The PDK used here is ASAP7 with modified .lib files: the timing, capacitance and power values were changed, while the .lef, .gds and wire RC files are unchanged. All results below are for the modified .lib, and differ from what the original PDK gives.

**src/rtl/serial_add_ctrl.sv**
```systemverilog
// serial_add_ctrl: bit-serial adder that reuses one full-adder cell over WIDTH cycles, LSB first
module full_adder_cell (
    input  logic i_a,
    input  logic i_b,
    input  logic i_cin,
    output logic o_sum,
    output logic o_cout
);
    assign o_sum  = i_a ^ i_b ^ i_cin;
    assign o_cout = (i_a & i_b) | (i_cin & (i_a ^ i_b));
endmodule

module serial_add_ctrl #(
    parameter int WIDTH = 8
) (
    input  logic             clk,
    input  logic             rst,
    input  logic             i_start,
    input  logic [WIDTH-1:0] i_a,
    input  logic [WIDTH-1:0] i_b,
    input  logic             i_cin,
    output logic             o_busy,
    output logic             o_done,
    output logic [WIDTH-1:0] o_sum,
    output logic             o_cout
);
    localparam int CW = $clog2(WIDTH);
    typedef enum logic [1:0] {IDLE, RUN, DONE} state_t;
    state_t          r_state, w_next;
    logic [WIDTH-1:0] r_a_sh, r_b_sh, r_s_sh, r_sum;
    logic [CW-1:0]    r_cnt;
    logic             r_carry, r_cout;
    logic             w_sum, w_cout, w_load, w_last;
    full_adder_cell u_cell (
        .i_a   (r_a_sh[0]),
        .i_b   (r_b_sh[0]),
        .i_cin (r_carry),
        .o_sum (w_sum),
        .o_cout(w_cout)
    );
    assign w_load = (r_state != RUN) && i_start;
    assign w_last = (r_state == RUN) && (r_cnt == CW'(WIDTH - 1));
    always_comb begin
        w_next = r_state;
        w_next = w_load ? RUN : (r_state == DONE) ? IDLE : w_last ? DONE : r_state;
    end
    always_ff @(posedge clk) begin
        if (rst) begin
            r_state <= IDLE;
            r_a_sh  <= '0;
            r_b_sh  <= '0;
            r_s_sh  <= '0;
            r_carry <= 1'b0;
            r_cnt   <= '0;
            r_sum   <= '0;
            r_cout  <= 1'b0;
        end else begin
            r_state <= w_next;
            if (w_load) begin
                r_a_sh  <= i_a;
                r_b_sh  <= i_b;
                r_carry <= i_cin;
                r_cnt   <= '0;
            end else if (r_state == RUN) begin
                r_s_sh  <= {w_sum, r_s_sh[WIDTH-1:1]};
                r_carry <= w_cout;
                r_a_sh  <= r_a_sh >> 1;
                r_b_sh  <= r_b_sh >> 1;
                r_cnt   <= r_cnt + 1'b1;
            end
            // result registers only move on the final bit step
            if (w_last) begin
                r_sum  <= {w_sum, r_s_sh[WIDTH-1:1]};
                r_cout <= w_cout;
            end
        end
    end
    assign o_busy = (r_state == RUN);
    assign o_done = (r_state == DONE);
    assign o_sum  = r_sum;
    assign o_cout = r_cout;
endmodule

```
**config.mk**
```make
export PLATFORM = asap7
export DESIGN_NAME = serial_add_ctrl
export DESIGN_NICKNAME = d
export VERILOG_FILES = /design/src/rtl/serial_add_ctrl.sv
export SDC_FILE = /design/constraint.sdc
export NUM_CORES = 1
export LEC_CHECK = 0
export ABC_AREA = 0
export BUFFER_PORTS_ARGS = -buffer_cell BUFx4_ASAP7_75t_R
export CAP_MARGIN = 20
export CORE_MARGIN = 1.5
export CORE_UTILIZATION = 51
export CORNER = TC
export DETAILED_ROUTE_END_ITERATION = 8
export GPL_TIMING_DRIVEN = 0
export HOLD_SLACK_MARGIN = 10.0
export PLACE_DENSITY_LB_ADDON = 0.05
export SLEW_MARGIN = 10
export SYNTH_ARGS = -nofsm -noshare
export SYNTH_HDL_FRONTEND = slang
export SYNTH_SLANG_ARGS = --single-unit
export TC_NLDM_LIB_FILES = /design/modified/asap7sc7p5t_AO_RVT_TT_nldm_211120.lib /design/modified/asap7sc7p5t_INVBUF_RVT_TT_nldm_220122.lib /design/modified/asap7sc7p5t_OA_RVT_TT_nldm_211120.lib /design/modified/asap7sc7p5t_SIMPLE_RVT_TT_nldm_211120.lib /design/modified/asap7sc7p5t_SEQ_RVT_TT_nldm_220123.lib
```
**constraint.sdc**
```tcl
# times in ps, capacitances in fF
create_clock -name clk -period 350 [get_ports clk]
set_input_delay 70 -clock clk [delete_from_list [all_inputs] [get_ports clk]]
set_output_delay 70 -clock clk [all_outputs]
set_load 10 [all_outputs]
```
**asap7_excerpts/config.mk**
```make
# Some lines of asap7/config.mk
# A value set with ?= is a default, which the design's own settings replace.
export DONT_USE_CELLS          = *x1p*_ASAP7* *xp*_ASAP7*
export DONT_USE_CELLS          += SDF* ICG*
export IO_PLACER_H             ?= M4
export IO_PLACER_V             ?= M5
export PLACE_DENSITY ?= 0.60
export MIN_ROUTING_LAYER       ?= M2
export MIN_CLK_ROUTING_LAYER   ?= M4
export MAX_ROUTING_LAYER       ?= M7
```
**asap7_excerpts/tech.lef**
```lef
# Some lines of asap7/lef/asap7_tech_1x_201209.lef
LAYER M2
  TYPE ROUTING ;
  DIRECTION HORIZONTAL ;
  WIDTH 0.018 ;
  PITCH 0.045 0.036 ;
END M2
LAYER M3
  TYPE ROUTING ;
  DIRECTION VERTICAL ;
  PITCH 0.036 ;
  WIDTH 0.018 ;
END M3
LAYER M4
  TYPE ROUTING ;
  DIRECTION HORIZONTAL ;
  PITCH 0.048 ;
  WIDTH 0.024 ;
END M4
LAYER M5
  TYPE ROUTING ;
  DIRECTION VERTICAL ;
  PITCH 0.048 ;
  WIDTH 0.024 ;
END M5
LAYER M6
  TYPE ROUTING ;
  DIRECTION HORIZONTAL ;
  PITCH 0.064 ;
  WIDTH 0.032 ;
END M6
LAYER M7
  TYPE ROUTING ;
  DIRECTION VERTICAL ;
  PITCH 0.064 ;
  WIDTH 0.032 ;
  TYPE ROUTING ;
  DIRECTION VERTICAL ;
END M7
# Some lines of asap7/lef/asap7sc7p5t_28_R_1x_220121a.lef
SITE asap7sc7p5t
  CLASS CORE ;
  SIZE 0.054 BY 0.270 ;
END asap7sc7p5t
```
**asap7_excerpts/setRC.tcl**
```tcl
# Some lines of asap7/setRC.tcl
# kohm/um and fF/um, for estimates until the routed wires are extracted.
set_layer_rc -layer M2 -resistance 4.62311E-02 -capacitance 1.84542E-01
set_layer_rc -layer M3 -resistance 3.63251E-02 -capacitance 1.53955E-01
set_layer_rc -layer M4 -resistance 2.03083E-02 -capacitance 1.89434E-01
set_layer_rc -layer M5 -resistance 1.93005E-02 -capacitance 1.71593E-01
set_layer_rc -layer M6 -resistance 1.18619E-02 -capacitance 1.76146E-01
set_layer_rc -layer M7 -resistance 1.25311E-02 -capacitance 1.47030E-01
set_wire_rc -signal -resistance 3.23151E-02 -capacitance 1.73323E-01
set_wire_rc -clock -resistance 5.13971E-02 -capacitance 1.44549E-01
```
**asap7_excerpts/modified/cells.lib**
```liberty
/* modified .lib: these are not the original PDK's values */
/* An excerpt, not the whole library; the values are the modified ones that the flow read. It holds,
   for a selection of cell families, the type with the most total area after synthesis of the first
   run. It also covers part of the worst setup path after layout of the first run. Some of that
   path's arcs have their delay table, with only the index points near the path's slews and loads.
   Further tables are examples, with their first few index points only. All files have the units and
   conditions of the first. Other cells, attributes and tables are omitted. */
/* /design/modified/asap7sc7p5t_AO_RVT_TT_nldm_211120.lib (modified) */
library (asap7sc7p5t_AO_RVT_TT_nldm_211120) {
  delay_model : table_lookup;
  capacitive_load_unit (1,ff);
  leakage_power_unit : "1pW";
  time_unit : "1ps";
  voltage_unit : "1V";
  nom_voltage : 0.7;
  lu_table_template (delay_template_7x7_x1) {
    variable_1 : input_net_transition;
    variable_2 : total_output_net_capacitance;
  }
  power_lut_template (power_template_7x7_x1) {
    variable_1 : input_transition_time;
    variable_2 : total_output_net_capacitance;
  }
  cell (AOI211x1_ASAP7_75t_R) {
    area : 0.17496;
    leakage_power () {
      value : 57.5161;
    }
    pin (Y) {
      direction : output;
      function : "(!A1 * !B * !C) + (!A2 * !B * !C)";
      timing () {
        related_pin : "A1";
        timing_sense : negative_unate;
        timing_type : combinational;
        cell_rise (delay_template_7x7_x1) {
          index_1 ("5, 10");
          index_2 ("0.72, 1.44, 2.88");
          values ( \
            "15.145, 19.9288, 29.4432", \
            "16.6304, 21.4271, 30.9585" \
          );
        }
      }
      internal_power () {
        related_pin : "C";
        when : "(!A1 * !A2 * !B)";
        rise_power (power_template_7x7_x1) {
          index_1 ("5, 10, 20");
          index_2 ("0.72, 1.44");
          values ( \
            "0.38431, 0.389354", \
            "0.374911, 0.379778", \
            "0.367132, 0.372382" \
          );
        }
      }
    }
    pin (A1) {
      direction : input;
      capacitance : 1.19096;
    }
    pin (A2) {
      direction : input;
      capacitance : 1.31233;
    }
    pin (B) {
      direction : input;
      capacitance : 1.27697;
    }
    pin (C) {
      direction : input;
      capacitance : 1.39808;
    }
  }
}
/* /design/modified/asap7sc7p5t_INVBUF_RVT_TT_nldm_220122.lib (modified) */
library (asap7sc7p5t_INVBUF_RVT_TT_nldm_211120) {
  lu_table_template (delay_template_7x7_x1) {
    variable_1 : input_net_transition;
    variable_2 : total_output_net_capacitance;
  }
  cell (BUFx12f_ASAP7_75t_R) {
    area : 0.26244;
    pin (Y) {
      direction : output;
      function : "A";
      timing () {
        related_pin : "A";
        timing_sense : positive_unate;
        timing_type : combinational;
        cell_fall (delay_template_7x7_x1) {
          index_1 ("20, 40, 80");
          index_2 ("5.76, 11.52");
          values ( \
            "26.1632, 29.0166", \
            "33.3824, 36.3301", \
            "43.2673, 46.4557" \
          );
        }
      }
    }
    pin (A) {
      direction : input;
      capacitance : 3.16289;
    }
  }
  cell (BUFx2_ASAP7_75t_R) {
    area : 0.0729;
    leakage_power () {
      value : 60.0274;
    }
    pin (Y) {
      direction : output;
      function : "A";
    }
    pin (A) {
      direction : input;
      capacitance : 0.721277;
    }
  }
  cell (INVx1_ASAP7_75t_R) {
    area : 0.04374;
    leakage_power () {
      value : 31.2069;
    }
    pin (Y) {
      direction : output;
      function : "!A";
    }
    pin (A) {
      direction : input;
      capacitance : 0.911294;
    }
  }
  cell (INVx4_ASAP7_75t_R) {
    area : 0.08748;
    pin (Y) {
      direction : output;
      function : "!A";
      timing () {
        related_pin : "A";
        timing_sense : negative_unate;
        timing_type : combinational;
        cell_fall (delay_template_7x7_x1) {
          index_1 ("40, 80, 160");
          index_2 ("2.88, 5.76");
          values ( \
            "15.6057, 21.4082", \
            "20.3155, 28.3468", \
            "26.2247, 37.216" \
          );
        }
      }
    }
    pin (A) {
      direction : input;
      capacitance : 3.43458;
    }
  }
}
/* /design/modified/asap7sc7p5t_OA_RVT_TT_nldm_211120.lib (modified) */
library (asap7sc7p5t_OA_RVT_TT_nldm_211120) {
  lu_table_template (delay_template_7x7_x1) {
    variable_1 : input_net_transition;
    variable_2 : total_output_net_capacitance;
  }
  power_lut_template (power_template_7x7_x1) {
    variable_1 : input_transition_time;
    variable_2 : total_output_net_capacitance;
  }
  cell (OA211x2_ASAP7_75t_R) {
    area : 0.11664;
    leakage_power () {
      value : 148.939;
    }
    pin (Y) {
      direction : output;
      function : "(A1 * B * C) + (A2 * B * C)";
      timing () {
        related_pin : "A1";
        timing_sense : positive_unate;
        timing_type : combinational;
        cell_rise (delay_template_7x7_x1) {
          index_1 ("5, 10, 20");
          index_2 ("1.44, 2.88");
          values ( \
            "29.1751, 33.8182", \
            "30.7377, 35.3866", \
            "34.1702, 38.8023" \
          );
        }
      }
      internal_power () {
        related_pin : "C";
        when : "(!A1 * A2 * B)";
        rise_power (power_template_7x7_x1) {
          index_1 ("5, 10");
          index_2 ("1.44, 2.88, 5.76");
          values ( \
            "0.328412, 0.339199, 0.352982", \
            "0.324972, 0.336002, 0.350732" \
          );
        }
      }
    }
    pin (A1) {
      direction : input;
      capacitance : 0.658924;
    }
    pin (A2) {
      direction : input;
      capacitance : 0.697826;
    }
    pin (B) {
      direction : input;
      capacitance : 0.531646;
    }
    pin (C) {
      direction : input;
      capacitance : 0.546013;
    }
  }
}
/* /design/modified/asap7sc7p5t_SIMPLE_RVT_TT_nldm_211120.lib (modified) */
library (asap7sc7p5t_SIMPLE_RVT_TT_nldm_211120) {
  lu_table_template (delay_template_7x7_x1) {
    variable_1 : input_net_transition;
    variable_2 : total_output_net_capacitance;
  }
  cell (AND3x1_ASAP7_75t_R) {
    area : 0.08748;
    leakage_power () {
      value : 58.4408;
    }
    pin (Y) {
      direction : output;
      function : "(A * B * C)";
      timing () {
        related_pin : "A";
        timing_sense : positive_unate;
        timing_type : combinational;
        cell_rise (delay_template_7x7_x1) {
          index_1 ("5, 10");
          index_2 ("0.72, 1.44, 2.88");
          values ( \
            "24.7506, 29.0247, 36.3342", \
            "26.2149, 30.5424, 37.768" \
          );
        }
      }
    }
    pin (A) {
      direction : input;
      capacitance : 0.684116;
    }
    pin (B) {
      direction : input;
      capacitance : 0.641497;
    }
    pin (C) {
      direction : input;
      capacitance : 0.640656;
    }
  }
  cell (FAx1_ASAP7_75t_R) {
    area : 0.20412;
    leakage_power () {
      value : 161.264;
    }
    pin (CON) {
      direction : output;
      function : "(!A * !B) + (!A * !CI) + (!B * !CI)";
      timing () {
        related_pin : "A";
        timing_sense : negative_unate;
        timing_type : combinational;
        cell_rise (delay_template_7x7_x1) {
          index_1 ("5, 10, 20");
          index_2 ("0.72, 1.44, 2.88");
          values ( \
            "20.9836, 27.1391, 39.3827", \
            "22.7315, 28.9457, 41.1744", \
            "25.8591, 32.0655, 44.3429" \
          );
        }
      }
    }
    pin (SN) {
      direction : output;
      function : "(A * B * !CI) + (A * !B * CI) + (!A * B * CI) + (!A * !B * !CI)";
    }
    pin (A) {
      direction : input;
      capacitance : 1.91831;
    }
    pin (B) {
      direction : input;
      capacitance : 2.09655;
    }
    pin (CI) {
      direction : input;
      capacitance : 1.56918;
    }
  }
  cell (NAND2x1_ASAP7_75t_R) {
    area : 0.08748;
    leakage_power () {
      value : 44.7054;
    }
    pin (Y) {
      direction : output;
      function : "(!A) + (!B)";
    }
    pin (A) {
      direction : input;
      capacitance : 1.27734;
    }
    pin (B) {
      direction : input;
      capacitance : 1.27753;
    }
  }
  cell (NAND2x2_ASAP7_75t_R) {
    area : 0.1458;
    pin (Y) {
      direction : output;
      function : "(!A) + (!B)";
      timing () {
        related_pin : "A";
        timing_sense : negative_unate;
        timing_type : combinational;
        cell_rise (delay_template_7x7_x1) {
          index_1 ("10, 20, 40");
          index_2 ("2.88, 5.76");
          values ( \
            "21.7445, 30.2905", \
            "27.1005, 35.5771", \
            "36.6609, 46.5248" \
          );
        }
      }
    }
    pin (A) {
      direction : input;
      capacitance : 2.47944;
    }
    pin (B) {
      direction : input;
      capacitance : 2.63098;
    }
  }
  cell (NOR2x1_ASAP7_75t_R) {
    area : 0.08748;
    leakage_power () {
      value : 54.9821;
    }
    pin (Y) {
      direction : output;
      function : "(!A * !B)";
      timing () {
        related_pin : "A";
        timing_sense : negative_unate;
        timing_type : combinational;
        cell_rise (delay_template_7x7_x1) {
          index_1 ("5, 10, 20");
          index_2 ("0.72, 1.44, 2.88");
          values ( \
            "15.0987, 19.6631, 28.6548", \
            "17.5449, 22.1452, 31.1837", \
            "21.4286, 26.5476, 35.6346" \
          );
        }
      }
    }
    pin (A) {
      direction : input;
      capacitance : 1.14155;
    }
    pin (B) {
      direction : input;
      capacitance : 1.15959;
    }
  }
  cell (OR5x1_ASAP7_75t_R) {
    area : 0.11664;
    leakage_power () {
      value : 63.7623;
    }
    pin (Y) {
      direction : output;
      function : "(A) + (B) + (C) + (D) + (E)";
      timing () {
        related_pin : "A";
        timing_sense : positive_unate;
        timing_type : combinational;
        cell_rise (delay_template_7x7_x1) {
          index_1 ("5, 10");
          index_2 ("0.72, 1.44, 2.88");
          values ( \
            "21.6691, 25.9092, 33.6963", \
            "23.9375, 28.144, 35.9083" \
          );
        }
      }
    }
    pin (A) {
      direction : input;
      capacitance : 0.728492;
    }
    pin (B) {
      direction : input;
      capacitance : 0.66223;
    }
    pin (C) {
      direction : input;
      capacitance : 0.659888;
    }
    pin (D) {
      direction : input;
      capacitance : 0.660777;
    }
    pin (E) {
      direction : input;
      capacitance : 0.713381;
    }
  }
  cell (XNOR2x2_ASAP7_75t_R) {
    area : 0.16038;
    leakage_power () {
      value : 118.269;
    }
    pin (Y) {
      direction : output;
      function : "(A * B) + (!A * !B)";
      timing () {
        related_pin : "A";
        timing_sense : positive_unate;
        timing_type : combinational;
        when : "B";
        cell_rise (delay_template_7x7_x1) {
          index_1 ("5, 10");
          index_2 ("1.44, 2.88, 5.76");
          values ( \
            "21.6738, 25.3315, 31.6131", \
            "22.8165, 26.4738, 32.7566" \
          );
        }
      }
    }
    pin (A) {
      direction : input;
      capacitance : 1.02129;
    }
    pin (B) {
      direction : input;
      capacitance : 0.987365;
    }
  }
}
/* /design/modified/asap7sc7p5t_SEQ_RVT_TT_nldm_220123.lib (modified) */
library (asap7sc7p5t_SEQ_RVT_TT_nldm_220123) {
  lu_table_template (delay_template_7x7) {
    variable_1 : input_net_transition;
    variable_2 : total_output_net_capacitance;
  }
  power_lut_template (passive_power_template_7x1) {
    variable_1 : input_transition_time;
  }
  cell (DFFHQNx1_ASAP7_75t_R) {
    area : 0.2916;
    leakage_power () {
      value : 124.058;
    }
    pin (QN) {
      direction : output;
      function : "IQN";
    }
    pin (CLK) {
      direction : input;
      capacitance : 0.674125;
      internal_power () {
        when : "(!D * !QN)";
        fall_power (passive_power_template_7x1) {
          index_1 ("5, 10");
          values ( \
            "0.585314, 0.581813" \
          );
        }
      }
    }
    pin (D) {
      direction : input;
      capacitance : 0.793527;
    }
    ff (IQN,IQNN) {
      clocked_on : "CLK";
      next_state : "!D";
    }
  }
  cell (DFFHQNx2_ASAP7_75t_R) {
    area : 0.30618;
    pin (QN) {
      direction : output;
      function : "IQN";
      timing () {
        related_pin : "CLK";
        timing_sense : non_unate;
        timing_type : rising_edge;
        cell_rise (delay_template_7x7) {
          index_1 ("20, 40, 80");
          index_2 ("2.88, 5.76");
          values ( \
            "93.9667, 106.913", \
            "101.825, 114.781", \
            "112.748, 125.703" \
          );
        }
      }
    }
    pin (CLK) {
      direction : input;
      capacitance : 0.6743;
    }
    pin (D) {
      direction : input;
      capacitance : 0.793821;
    }
    ff (IQN,IQNN) {
      clocked_on : "CLK";
      next_state : "!D";
    }
  }
}
```
The following results are with the modified .lib, not the original.
Use of the excerpt's cells after synthesis of the first run:

Cells by type
* DFFHQNx1: number 38, area 11.081 sq um
* OA211x2: number 32, area 3.732 sq um
* AOI211x1: number 16, area 2.799 sq um
* NAND2x1: number 24, area 2.100 sq um
* INVx1: number 24, area 1.050 sq um
* BUFx2: number 9, area 0.656 sq um
* NOR2x1: number 5, area 0.437 sq um
* NAND2x2: number 2, area 0.292 sq um
* AND3x1: number 3, area 0.262 sq um
* BUFx12f: number 1, area 0.262 sq um
* FAx1: number 1, area 0.204 sq um
* INVx4: number 2, area 0.175 sq um
* XNOR2x2: number 1, area 0.160 sq um
* OR5x1: number 1, area 0.117 sq um
* types not in the excerpt (8): number 21, area 1.968 sq um
* total: number 180, area 25.296 sq um

Slew, load and delay along the final worst setup path of the first run:

With extracted wires. A load is pins plus wire; the timer also models wire resistance, so a delay can differ from the table's value at that load.

* path type: reg2out
* clock arrival at the launching flip-flop: 74.3 ps

Arc by arc
* DFFHQNx2: pins CLK->QN, transitions rise->rise, input wire delay 0.0 ps, slew at the input 56.6 ps, output load 4.54 fF, cell delay 113.6 ps
* INVx4: pins A->Y, transitions rise->fall, input wire delay 0.5 ps, slew at the input 54.0 ps, output load 3.54 fF, cell delay 18.6 ps
* NAND2x2: pins A->Y, transitions fall->rise, input wire delay 0.4 ps, slew at the input 21.9 ps, output load 4.51 fF, cell delay 32.8 ps
* INVx4: pins A->Y, transitions rise->fall, input wire delay 0.4 ps, slew at the input 41.2 ps, output load 4.83 fF, cell delay 19.2 ps
* BUFx12f: pins A->Y, transitions fall->fall, input wire delay 1.1 ps, slew at the input 24.1 ps, output load 10.18 fF, cell delay 29.3 ps

* data arrival time: 291.4 ps
* data required time: 280.0 ps
* slack: -11.4 ps

The following results are with the modified .lib, not the original.
==> out/results.ini, run 1 <==
[placed_design]
dpl.hpwl_um=344
gp_congestion=0.498
dpl.cell_count=258
dp_slack_ps=-60.5
portBuffers=28
dpl-instance-area_sq_um=29.6

[finish]
areaGrowthSynthToFinish_pct=23.7
final_cells=274
final_cell_mix=DFFHQNx1 (37), OA211x2 (32), BUFx4 (26)
design_area_sq_um=31.3
fin_nets=244
n_fill_cell=257
diodes=0
drive_gt1_frac=0.460
mostFrequentLayoutCell=DFFHQNx1

[global_routing]
gr-usage-m4=0.0296
grt_pass1_wl_um=787
busiest_layer=M2
grt_use_m3=0.120
use_m2=0.129
grt-ovfl-total=0
grt.total_usage=0.0606
grt_max_degree=13
grt_pass1_vias=1743

[clock_network]
cts_buffers=5
clk_latency_ps=74
ctsLongestPathBuffers=2
cts_root_buf=BUFx2
htree_levels=2
clock-sinks=38
tritoncts=done
clk_pin_slew_ps=57

[timing]
final-hold-violation-count=0
setup_viol=11
min_period_ps=361
tightest_slew_ps=95.9
max_freq_mhz=2770
finClkSkew_ps=7.24
rsz0062_at_grt=yes
slew_headroom=0.700
fin_crit_sh=1.03
slew_viol_final=0
setup-tns-final_ps=-74.8
timing.final.ws_setup_ps=-11.4

[setup_path]
crit_path_max_fanout=2
crit_arrival_ps=291
r2r_end=o_sum[3]$_SDFFE_PP0P_
endpoint_kind=output port
rrSetupSlack_ps=-9
reg2regPathDepth=5
crit_type=flip-flop to output port
start_kind=flip-flop
cp.required_ps=280
reg2reg_from=r_state[0]$_SDFFE_PP0P_

[die]
io_pins=31
die_h_um=10.0
coreArea_sq_um=47.4
initial_utilization=0.534
fp-row-count=25
dieWidth_um=10.0
fp.dieArea_sq_um=101

[min_path]
worstHoldStart=rst
min_path_type=input port to flip-flop
holdPathEnd=r_cnt[2]$_SDFFE_PP0P_
hold_depth=2

[yosys]
syn_inst=180
syn_nets=201
synth.avg_cell_area_sq_um=0.141
synth-seq-area-share=0.438
yosysWarnings=1
synth_cell_types=22
yosys_register_bits=38
netlist_area_sq_um=25.3

[run_status]
status=complete, but fails checks
violations=negative setup slack

[route]
first_iter_violations=26
vias=1745
via_per_inst=6.37
drcViolationCount=0
totalWireLength_um=487
ant_nets=0
wl_per_cell_um=1.78
drtPass1Iterations=3

[pwr]
p_leak_uw=0.0159
power_density_nw_per_um2=9820
ir_drop_mv=1.96

[flow_run]
max-cap-violations=0

[layout make-up]
class,count,area [sq um],share of cell area
Inverter,26,1.22,0.0391
Multi-Input combinational cell,102,12.0,0.384
Clock buffer,5,0.365,0.0116
Timing Repair Buffer,37,3.88,0.124
Clock inverter,3,0.190,0.00606
Tap cell,50,1.46,0.0466
Sequential cell,38,11.1,0.355
Buffer,13,1.06,0.0340
[how the worst max path moves through the flow]
stage	from	to	slack, ps	depth (start not counted)
floorplan	r_state[0]$_SDFFE_PP0P_	o_busy	9	4
global placement	r_state[0]$_SDFFE_PP0P_	o_busy	-57	5
detailed placement	r_state[0]$_SDFFE_PP0P_	o_busy	-60	5
CTS	r_state[0]$_SDFFE_PP0P_	o_busy	-13	4
global route	r_state[0]$_SDFFE_PP0P_	o_busy	-20	4
finish	r_state[0]$_SDFFE_PP0P_	o_busy	-11	4
[kinds of logic after synthesis]
| family | after synthesis | share of synthesized area |
|---|---|---|
| AO/OA/AOI/OAI | 62 | 0.312 |
| buffers and inverters | 40 | 0.0986 |
| AND/OR/NAND/NOR | 38 | 0.137 |
| flip-flops | 38 | 0.438 |
| XOR/XNOR | 1 | 0.00634 |
| adder cells (fa/ha/maj) | 1 | 0.00807 |
[metrics by stage]
step / hold WS [ps] / total power (uW) / utilization
2_1_floorplan: 85.5 / 223 / -
3_3_place_gp: 87.0 / 233 / 0.625
3_5_place_dp: 87.8 / 235 / 0.625
4_1_cts: 22.7 / 307 / 0.652
5_1_grt: 21.3 / 314 / 0.660
6_report: 22.3 / 307 / 0.660
[sequential cells by signal, indices dropped and copies added (netlist names)]
signal,count
r_state,2
r_s_sh,7
r_cnt,3
r_a_sh,8
r_b_sh,8
o_cout,1
o_sum,8
r_carry,1
[per-layer routing]
metal  vias up  wire (um)
M7           -          0
M6           0          0
M5           0         12
M4          19         40
M3          72        239
M2         951        195
M1         703          -
[power breakdown]
group	internal [uW]	leakage, uW	switching (uW)	total [uW]
logic	43.6	0.0110	37.3	80.9
registers	144	0.00462	7.44	151
clock network	17.6	0.000259	57.6	75.1
[synth_stat cells]
| cell | count | area, sq um |
|---|---|---|
| BUFx12f | 1 | 0.262 |
| AND3x1 | 3 | 0.262 |
| OA21x2 | 1 | 0.102 |
| FAx1 | 1 | 0.204 |
| NOR2x1 | 5 | 0.437 |
| OR3x1 | 1 | 0.0875 |
| NAND2x1 | 24 | 2.10 |
| AO21x1 | 10 | 0.875 |
| AOI211x1 | 16 | 2.80 |
| OR5x1 | 1 | 0.117 |
| INVx4 | 2 | 0.175 |
| BUFx3 | 4 | 0.350 |
| DFFHQNx1 | 38 | 11.1 |
| OA211x2 | 32 | 3.73 |
| BUFx2 | 9 | 0.656 |
| OAI22x1 | 1 | 0.146 |
| INVx1 | 24 | 1.05 |
| XNOR2x2 | 1 | 0.160 |
| AND2x2 | 2 | 0.175 |
| AOI21x1 | 1 | 0.117 |
| NAND2x2 | 2 | 0.292 |
| AO32x1 | 1 | 0.117 |
[worst max-delay path: stages (launching register included)]
cell	delay (ps)
DFFHQNx2	114
INVx4	19
NAND2x2	33
INVx4	19
BUFx12f	29
[timing repair]
item	in CTS	in global routing
resized for setup	7	8
hold buffers	0	0
gates cloned	0	1
setup endpoints to repair	12	12
pin swaps	1	3
setup buffers	8	0
hold endpoints to repair	0	0
Note: power is estimated with default switching activity, not from simulation.
==> run 2, diff against run 1 <==
--- a/config.mk
+++ b/config.mk
@@ -9,7 +9,7 @@
 export BUFFER_PORTS_ARGS = -buffer_cell BUFx4_ASAP7_75t_R
 export CAP_MARGIN = 20
 export CORE_MARGIN = 1.5
-export CORE_UTILIZATION = 51
+export CORE_UTILIZATION = 55
 export CORNER = TC
 export DETAILED_ROUTE_END_ITERATION = 8
 export GPL_TIMING_DRIVEN = 0
==> constraint.sdc (replaced) <==
# times in ps, capacitances in fF
create_clock -name clk -period 345 [get_ports clk]
set_input_delay 69 -clock clk [delete_from_list [all_inputs] [get_ports clk]]
set_output_delay 69 -clock clk [all_outputs]
set_load 10 [all_outputs]
The following results are with the modified .lib, not the original.
==> out/results.ini, run 2 (synthesis gave the netlist of run 1 again) <==
[run_status]
status=complete, but fails checks
violations=negative setup slack

[finish]
diodes=0  ; unchanged
fin_nets=242  ; -0.82%
drive_gt1_frac=0.450  ; -0.00937
areaGrowthSynthToFinish_pct=22.4
final_cell_mix=DFFHQNx1 (37), OA211x2 (32), BUFx4 (26)
final_cells=270  ; -1.5%
mostFrequentLayoutCell=DFFHQNx1

[clock_network]
clock-sinks=38  ; unchanged
clk_latency_ps=75  ; about the same
htree_levels=2  ; unchanged
cts_buffers=5  ; unchanged
ctsLongestPathBuffers=2  ; unchanged
tritoncts=done
cts_root_buf=BUFx2
clk_pin_slew_ps=56  ; about the same

[pwr]
power_density_nw_per_um2=10100  ; +2.9%
p_comb_frac=0.258  ; -0.005
p_leak_uw=0.0156  ; -1.8%
ir_drop_mv=2.32  ; +18%
p_int_uw=213  ; +3.7%
clock_power_share=0.252  ; +0.008
switching_power_uw=100  ; -1.9%
p_sw_frac=0.321  ; -0.0122
seq_power_share=0.490  ; -0.002

[route]
first_iter_violations=34  ; +31%
vias=1721  ; -1.4%
ant_nets=0  ; unchanged
drcViolationCount=0  ; unchanged
totalWireLength_um=450  ; -7.6%
drtPass1Iterations=4  ; +1
wl_per_cell_um=1.67  ; -6.2%
via_per_inst=6.37  ; about the same

[timing]
timing.final.ws_setup_ps=-18.3  ; -6.99 ps
tightest_slew_ps=92.6  ; -3.31 ps
slew_viol_final=0  ; unchanged
fin_crit_sh=1.05
finClkSkew_ps=8.56  ; +1.32 ps
min_period_ps=363
timing.hold.ws_ps=24.2  ; +1.89 ps
max_freq_mhz=2750
rsz0062_at_grt=yes
slew_headroom=0.711  ; +0.0103
final-hold-violation-count=0  ; unchanged
setup_viol=11  ; unchanged

[setup_path]
cp_cell_sequence=INVx4, NAND2x2, INVx4, BUFx6f
crit_arrival_ps=294  ; +3 ps
cpMostUsedCell=INVx4
cp.required_ps=276  ; -4 ps
crit_type=flip-flop to output port
start_kind=flip-flop
cp_slowest_cell=DFFHQNx2
crit_path_max_fanout=2  ; unchanged
endpoint_kind=output port
crit_path_max_incr_delay_ps=119  ; +5 ps

[placed_design]
dpl.hpwl_um=327  ; -4.9%
gp_congestion=0.483  ; -3.0%
portBuffers=28  ; unchanged
dpl.cell_count=256  ; -0.78%

[global_routing]
grt-ovfl-total=0  ; unchanged
grt.total_usage=0.0602  ; -0.000396
grt_max_degree=12  ; -1
grt_pass1_wl_um=761  ; -3.3%
grt_pass1_vias=1669  ; -4.2%

[die]
initial_utilization=0.578  ; +0.0445
io_pins=31  ; unchanged
dieWidth_um=9.78  ; -2.6%
die_h_um=9.78  ; -2.6%
fp.dieArea_sq_um=95.7  ; -5.1%
fp-row-count=24  ; -4.0%
coreArea_sq_um=43.7  ; -7.7%

[min_path]
min_path_type=input port to flip-flop

[flow_run]
max-cap-violations=0  ; unchanged

run 2: changes by cell type in the layout (fill, tap and decap cells not counted), sizes merged:
cell	change
INV	-2
run 2: final timing paths:
path	endpoint	depth (start not counted)	slack [ps]	startpoint
worst max-delay path	o_busy	4	-18	r_state[0]$_SDFFE_PP0P_
worst min register to register	r_a_sh[0]$_SDFFE_PP0P_	1	78	r_a_sh[1]$_SDFFE_PP0P_
worst min-delay path	r_a_sh[6]$_SDFFE_PP0P_	2	24	rst
worst max register to register	o_sum[6]$_SDFFE_PP0P_	5	-8	r_state[0]$_SDFFE_PP0P_
run 2: worst max-delay path, delay by kind of cell, from the launching register on:
family / cells / cell delay [ps]
buffers and inverters: 3 / 72
DFF: 1 / 119
and+or+nand+nor: 1 / 26
run 2: layout make-up:
class / count / area, sq um
multi-input cells: 102 / 12.0
repair buffers: 35 / 3.62
flip-flops and latches: 38 / 11.1
fillers: 226 / 12.8
plain buffers: 13 / 1.06
well taps: 48 / 1.40
inverters: 26 / 1.22
clock buffers: 7 / 0.554
clock inverters: 1 / 0.0583
run 2: routing by layer:
layer  GRT usage  up-vias  wire length, um
M4        0.0312       22               35
M1             -      699                -
M5        0.0233        0               20
M7             0        -                0
M2         0.121      927              167
M3         0.119       73              227
M6             0        0                0
run 2: power groups by stage:
stage               Combinational, uW  Sequential [uW]  Clock [uW]
floorplan                        66.8              159           0
global placement                 76.8              160           0
detailed placement               77.6              160           0
CTS                              80.7              153        79.3
global route                     82.9              154        83.2
finish                           80.6              153        78.9
run 2: stage by stage:
stage / setup TNS (ps) / total power, uW / worst slack (ps) / instance area (sq um) / util
2_1_floorplan: 0 / 226 / 4.60 / 25.3 / -
3_3_place_gp: -62.7 / 237 / -62.7 / 29.6 / 0.676
3_5_place_dp: -62.7 / 238 / -62.7 / 29.6 / 0.676
4_1_cts: -30.6 / 313 / -18.8 / 30.7 / 0.702
5_1_grt: -170 / 320 / -26.6 / 31.0 / 0.708
6_report: -70.8 / 313 / -18.3 / 31.0 / 0.708
run 2: repair_timing:
| action | CTS | global route |
|---|---|---|
| gates cloned | 0 | 1 |
| gates resized for setup | 10 | 4 |
| endpoints found under the setup margin | 21 | 19 |
| hold buffers | 0 | 0 |
| pin swaps | 1 | 3 |
| setup buffers | 6 | 0 |
==> run 3, diff against run 2 <==
--- a/config.mk
+++ b/config.mk
@@ -8,9 +8,12 @@
 export ABC_AREA = 0
 export BUFFER_PORTS_ARGS = -buffer_cell BUFx4_ASAP7_75t_R
 export CAP_MARGIN = 20
+export CELL_PAD_IN_SITES_DETAIL_PLACEMENT = 1
+export CELL_PAD_IN_SITES_GLOBAL_PLACEMENT = 1
 export CORE_MARGIN = 1.5
-export CORE_UTILIZATION = 55
+export CORE_UTILIZATION = 35
 export CORNER = TC
+export CTS_BUF_LIST = BUFx4_ASAP7_75t_R BUFx8_ASAP7_75t_R
 export DETAILED_ROUTE_END_ITERATION = 8
 export GPL_TIMING_DRIVEN = 0
 export HOLD_SLACK_MARGIN = 10.0
The following results are with the modified .lib, not the original.
==> out/results.ini, run 3 (synthesis gave the netlist of run 1 again) <==
[finish]
utilization=0.447  ; -0.261
final_cells=285  ; +5.6%
diodes=0  ; unchanged
areaGrowthSynthToFinish_pct=25.3
drive_gt1_frac=0.444  ; -0.00650
mostFrequentLayoutCell=DFFHQNx1
fin_nets=243  ; +0.41%
design_area_sq_um=31.7  ; +2.4%
final_cell_mix=DFFHQNx1 (37), OA211x2 (32), BUFx4 (32)

[setup_path]
cpMostUsedCell=INVx4
crit_path_max_fanout=2  ; unchanged
crit_start=r_state[0]$_SDFFE_PP0P_
reg2reg_from=r_state[0]$_SDFFE_PP0P_
crit_path_max_incr_delay_ps=106  ; -13 ps
crit_type=flip-flop to output port
endpoint_kind=output port
crit_arrival_ps=282  ; -12 ps
start_kind=flip-flop
cp_slowest_cell=DFFHQNx2
cp_cell_sequence=INVx4, NAND2x2, INVx4, BUFx12f
reg2regPathDepth=5  ; unchanged
cp.required_ps=276  ; about the same

[timing]
finClkSkew_ps=4.90  ; -3.66 ps
tightest_slew_ps=92.1  ; -0.566 ps
rsz0062_at_grt=yes
min_period_ps=351  ; -12.1 ps
fin_crit_sh=1.02  ; -0.0350
slew_viol_final=0  ; unchanged
max_freq_mhz=2850  ; +3.4%
final-hold-violation-count=0  ; unchanged
slew_headroom=0.712  ; +0.00177
timing.final.ws_setup_ps=-6.26  ; +12.1 ps
setup_viol=2  ; -9

[die]
io_pins=31  ; unchanged
coreArea_sq_um=71.0  ; +62%
dieWidth_um=11.5  ; +18%
initial_utilization=0.356  ; -0.222
fp-row-count=31  ; +29%
die_h_um=11.5  ; +18%
fp.dieArea_sq_um=132  ; +38%

[clock_network]
tritoncts=done
cts_hold_buf=0  ; unchanged
cts_buffers=5  ; unchanged
cts_root_buf=BUFx4
ctsLongestPathBuffers=2  ; unchanged
htree_levels=2  ; unchanged
clock-sinks=38  ; unchanged
clk_latency_ps=74  ; about the same
clk_pin_slew_ps=36  ; -21 ps

[pwr]
ir_drop_mv=2.51  ; +8.1%
finalPower_uw=334  ; +6.6%
p_leak_uw=0.0159  ; +1.8%
power_density_nw_per_um2=10500  ; +4.2%

[min_path]
hold_depth=2  ; unchanged
worstHoldStart=rst
min_path_type=input port to flip-flop

[placed_design]
gp_congestion=0.496  ; +2.7%
dpl.cell_count=270  ; +5.5%
dp_slack_ps=-67.2  ; -4.52 ps
dpl.hpwl_um=368  ; +12%
dpl-instance-area_sq_um=30.0  ; +1.4%
portBuffers=28  ; unchanged

[flow_run]
max-cap-violations=0  ; unchanged

[global_routing]
grt_pass1_vias=1810  ; +8.4%
grt_max_degree=12  ; unchanged
grt_pass1_wl_um=875  ; +15%
grt-ovfl-total=0  ; unchanged
grt.total_usage=0.0507  ; -0.00944

[route]
drtPass1Iterations=3  ; -1
wl_per_cell_um=1.84  ; +10%
drcViolationCount=0  ; unchanged
first_iter_violations=50  ; +47%
via_per_inst=6.03  ; -5.4%
vias=1719  ; -0.12%
ant_nets=0  ; unchanged
totalWireLength_um=523  ; +16%

[run_status]
violations=negative setup slack
status=complete, but fails checks

[run 3: changes by cell type in the layout (fill, tap and decap cells not counted)]
| cell | before | now |
|---|---|---|
| BUFx2 | 15 | 9 |
| BUFx4 | 26 | 32 |
| NAND2x1 | 21 | 23 |
| NAND2x2 | 5 | 3 |
| BUFx12f | 0 | 1 |
| BUFx3 | 9 | 10 |
| BUFx4f | 1 | 0 |
| BUFx6f | 4 | 3 |
| BUFx8 | 0 | 1 |
[run 3: stage by stage]
step                hold slack [ps]  setup TNS [ps]
finish                         30.5           -8.87
floorplan                      85.5               0
detailed placement             87.7           -67.2
global route                   31.3           -29.0
global placement               86.6           -65.5
CTS                            30.3           -9.90
[run 3: worst paths after layout]
| path | end | slack (ps) |
|---|---|---|
| setup / recovery | o_busy | -6 |
| hold / removal | r_carry$_SDFFE_PP0P_ | 30 |
| setup reg to reg | o_sum[5]$_SDFFE_PP0P_ | 8 |
| hold reg to reg | r_b_sh[4]$_SDFFE_PP0P_ | 85 |
[run 3: metal layers]
| metal | routed length [um] | vias up | GRT usage |
|---|---|---|---|
| M7 | 0 | - | 0 |
| M2 | 207 | 936 | 0.110 |
| M4 | 36 | 20 | 0.0214 |
| M3 | 255 | 62 | 0.0991 |
| M1 | - | 701 | - |
| M6 | 0 | 0 | 0 |
| M5 | 23 | 0 | 0.0178 |
[run 3: timing repair]
| item | in CTS | in global routing |
|---|---|---|
| resized for setup | 6 | 6 |
| endpoints found under the setup margin | 12 | 12 |
| setup buffers | 8 | 0 |
| pin swaps | 1 | 1 |
| endpoints found under the hold margin | 0 | 0 |
[run 3: where the power goes]
group	internal (uW)	leakage (uW)	switching [uW]	total [uW]
clock	41.1	0.000451	56.8	97.9
sequential	146	0.00462	7.63	154
combinational	44.5	0.0108	37.6	82.1
total	232	0.0159	102	334
[run 3: area by class of cell]
type	instances	area, sq um
Tap cell	62	1.81
Buffer	13	1.06
Timing Repair Buffer	36	3.82
Sequential cell	38	11.1
Fill cell	463	39.3
Multi-Input combinational cell	102	11.8
Inverter	26	1.22
Clock buffer	7	0.787
Clock inverter	1	0.0583
[run 3: worst max-delay path: cells and delay by family, from the launching register on]
kind | cells | cell delay, ps
and+or+nand+nor | 1 | 33
DFF | 1 | 106
buffers and inverters | 3 | 68
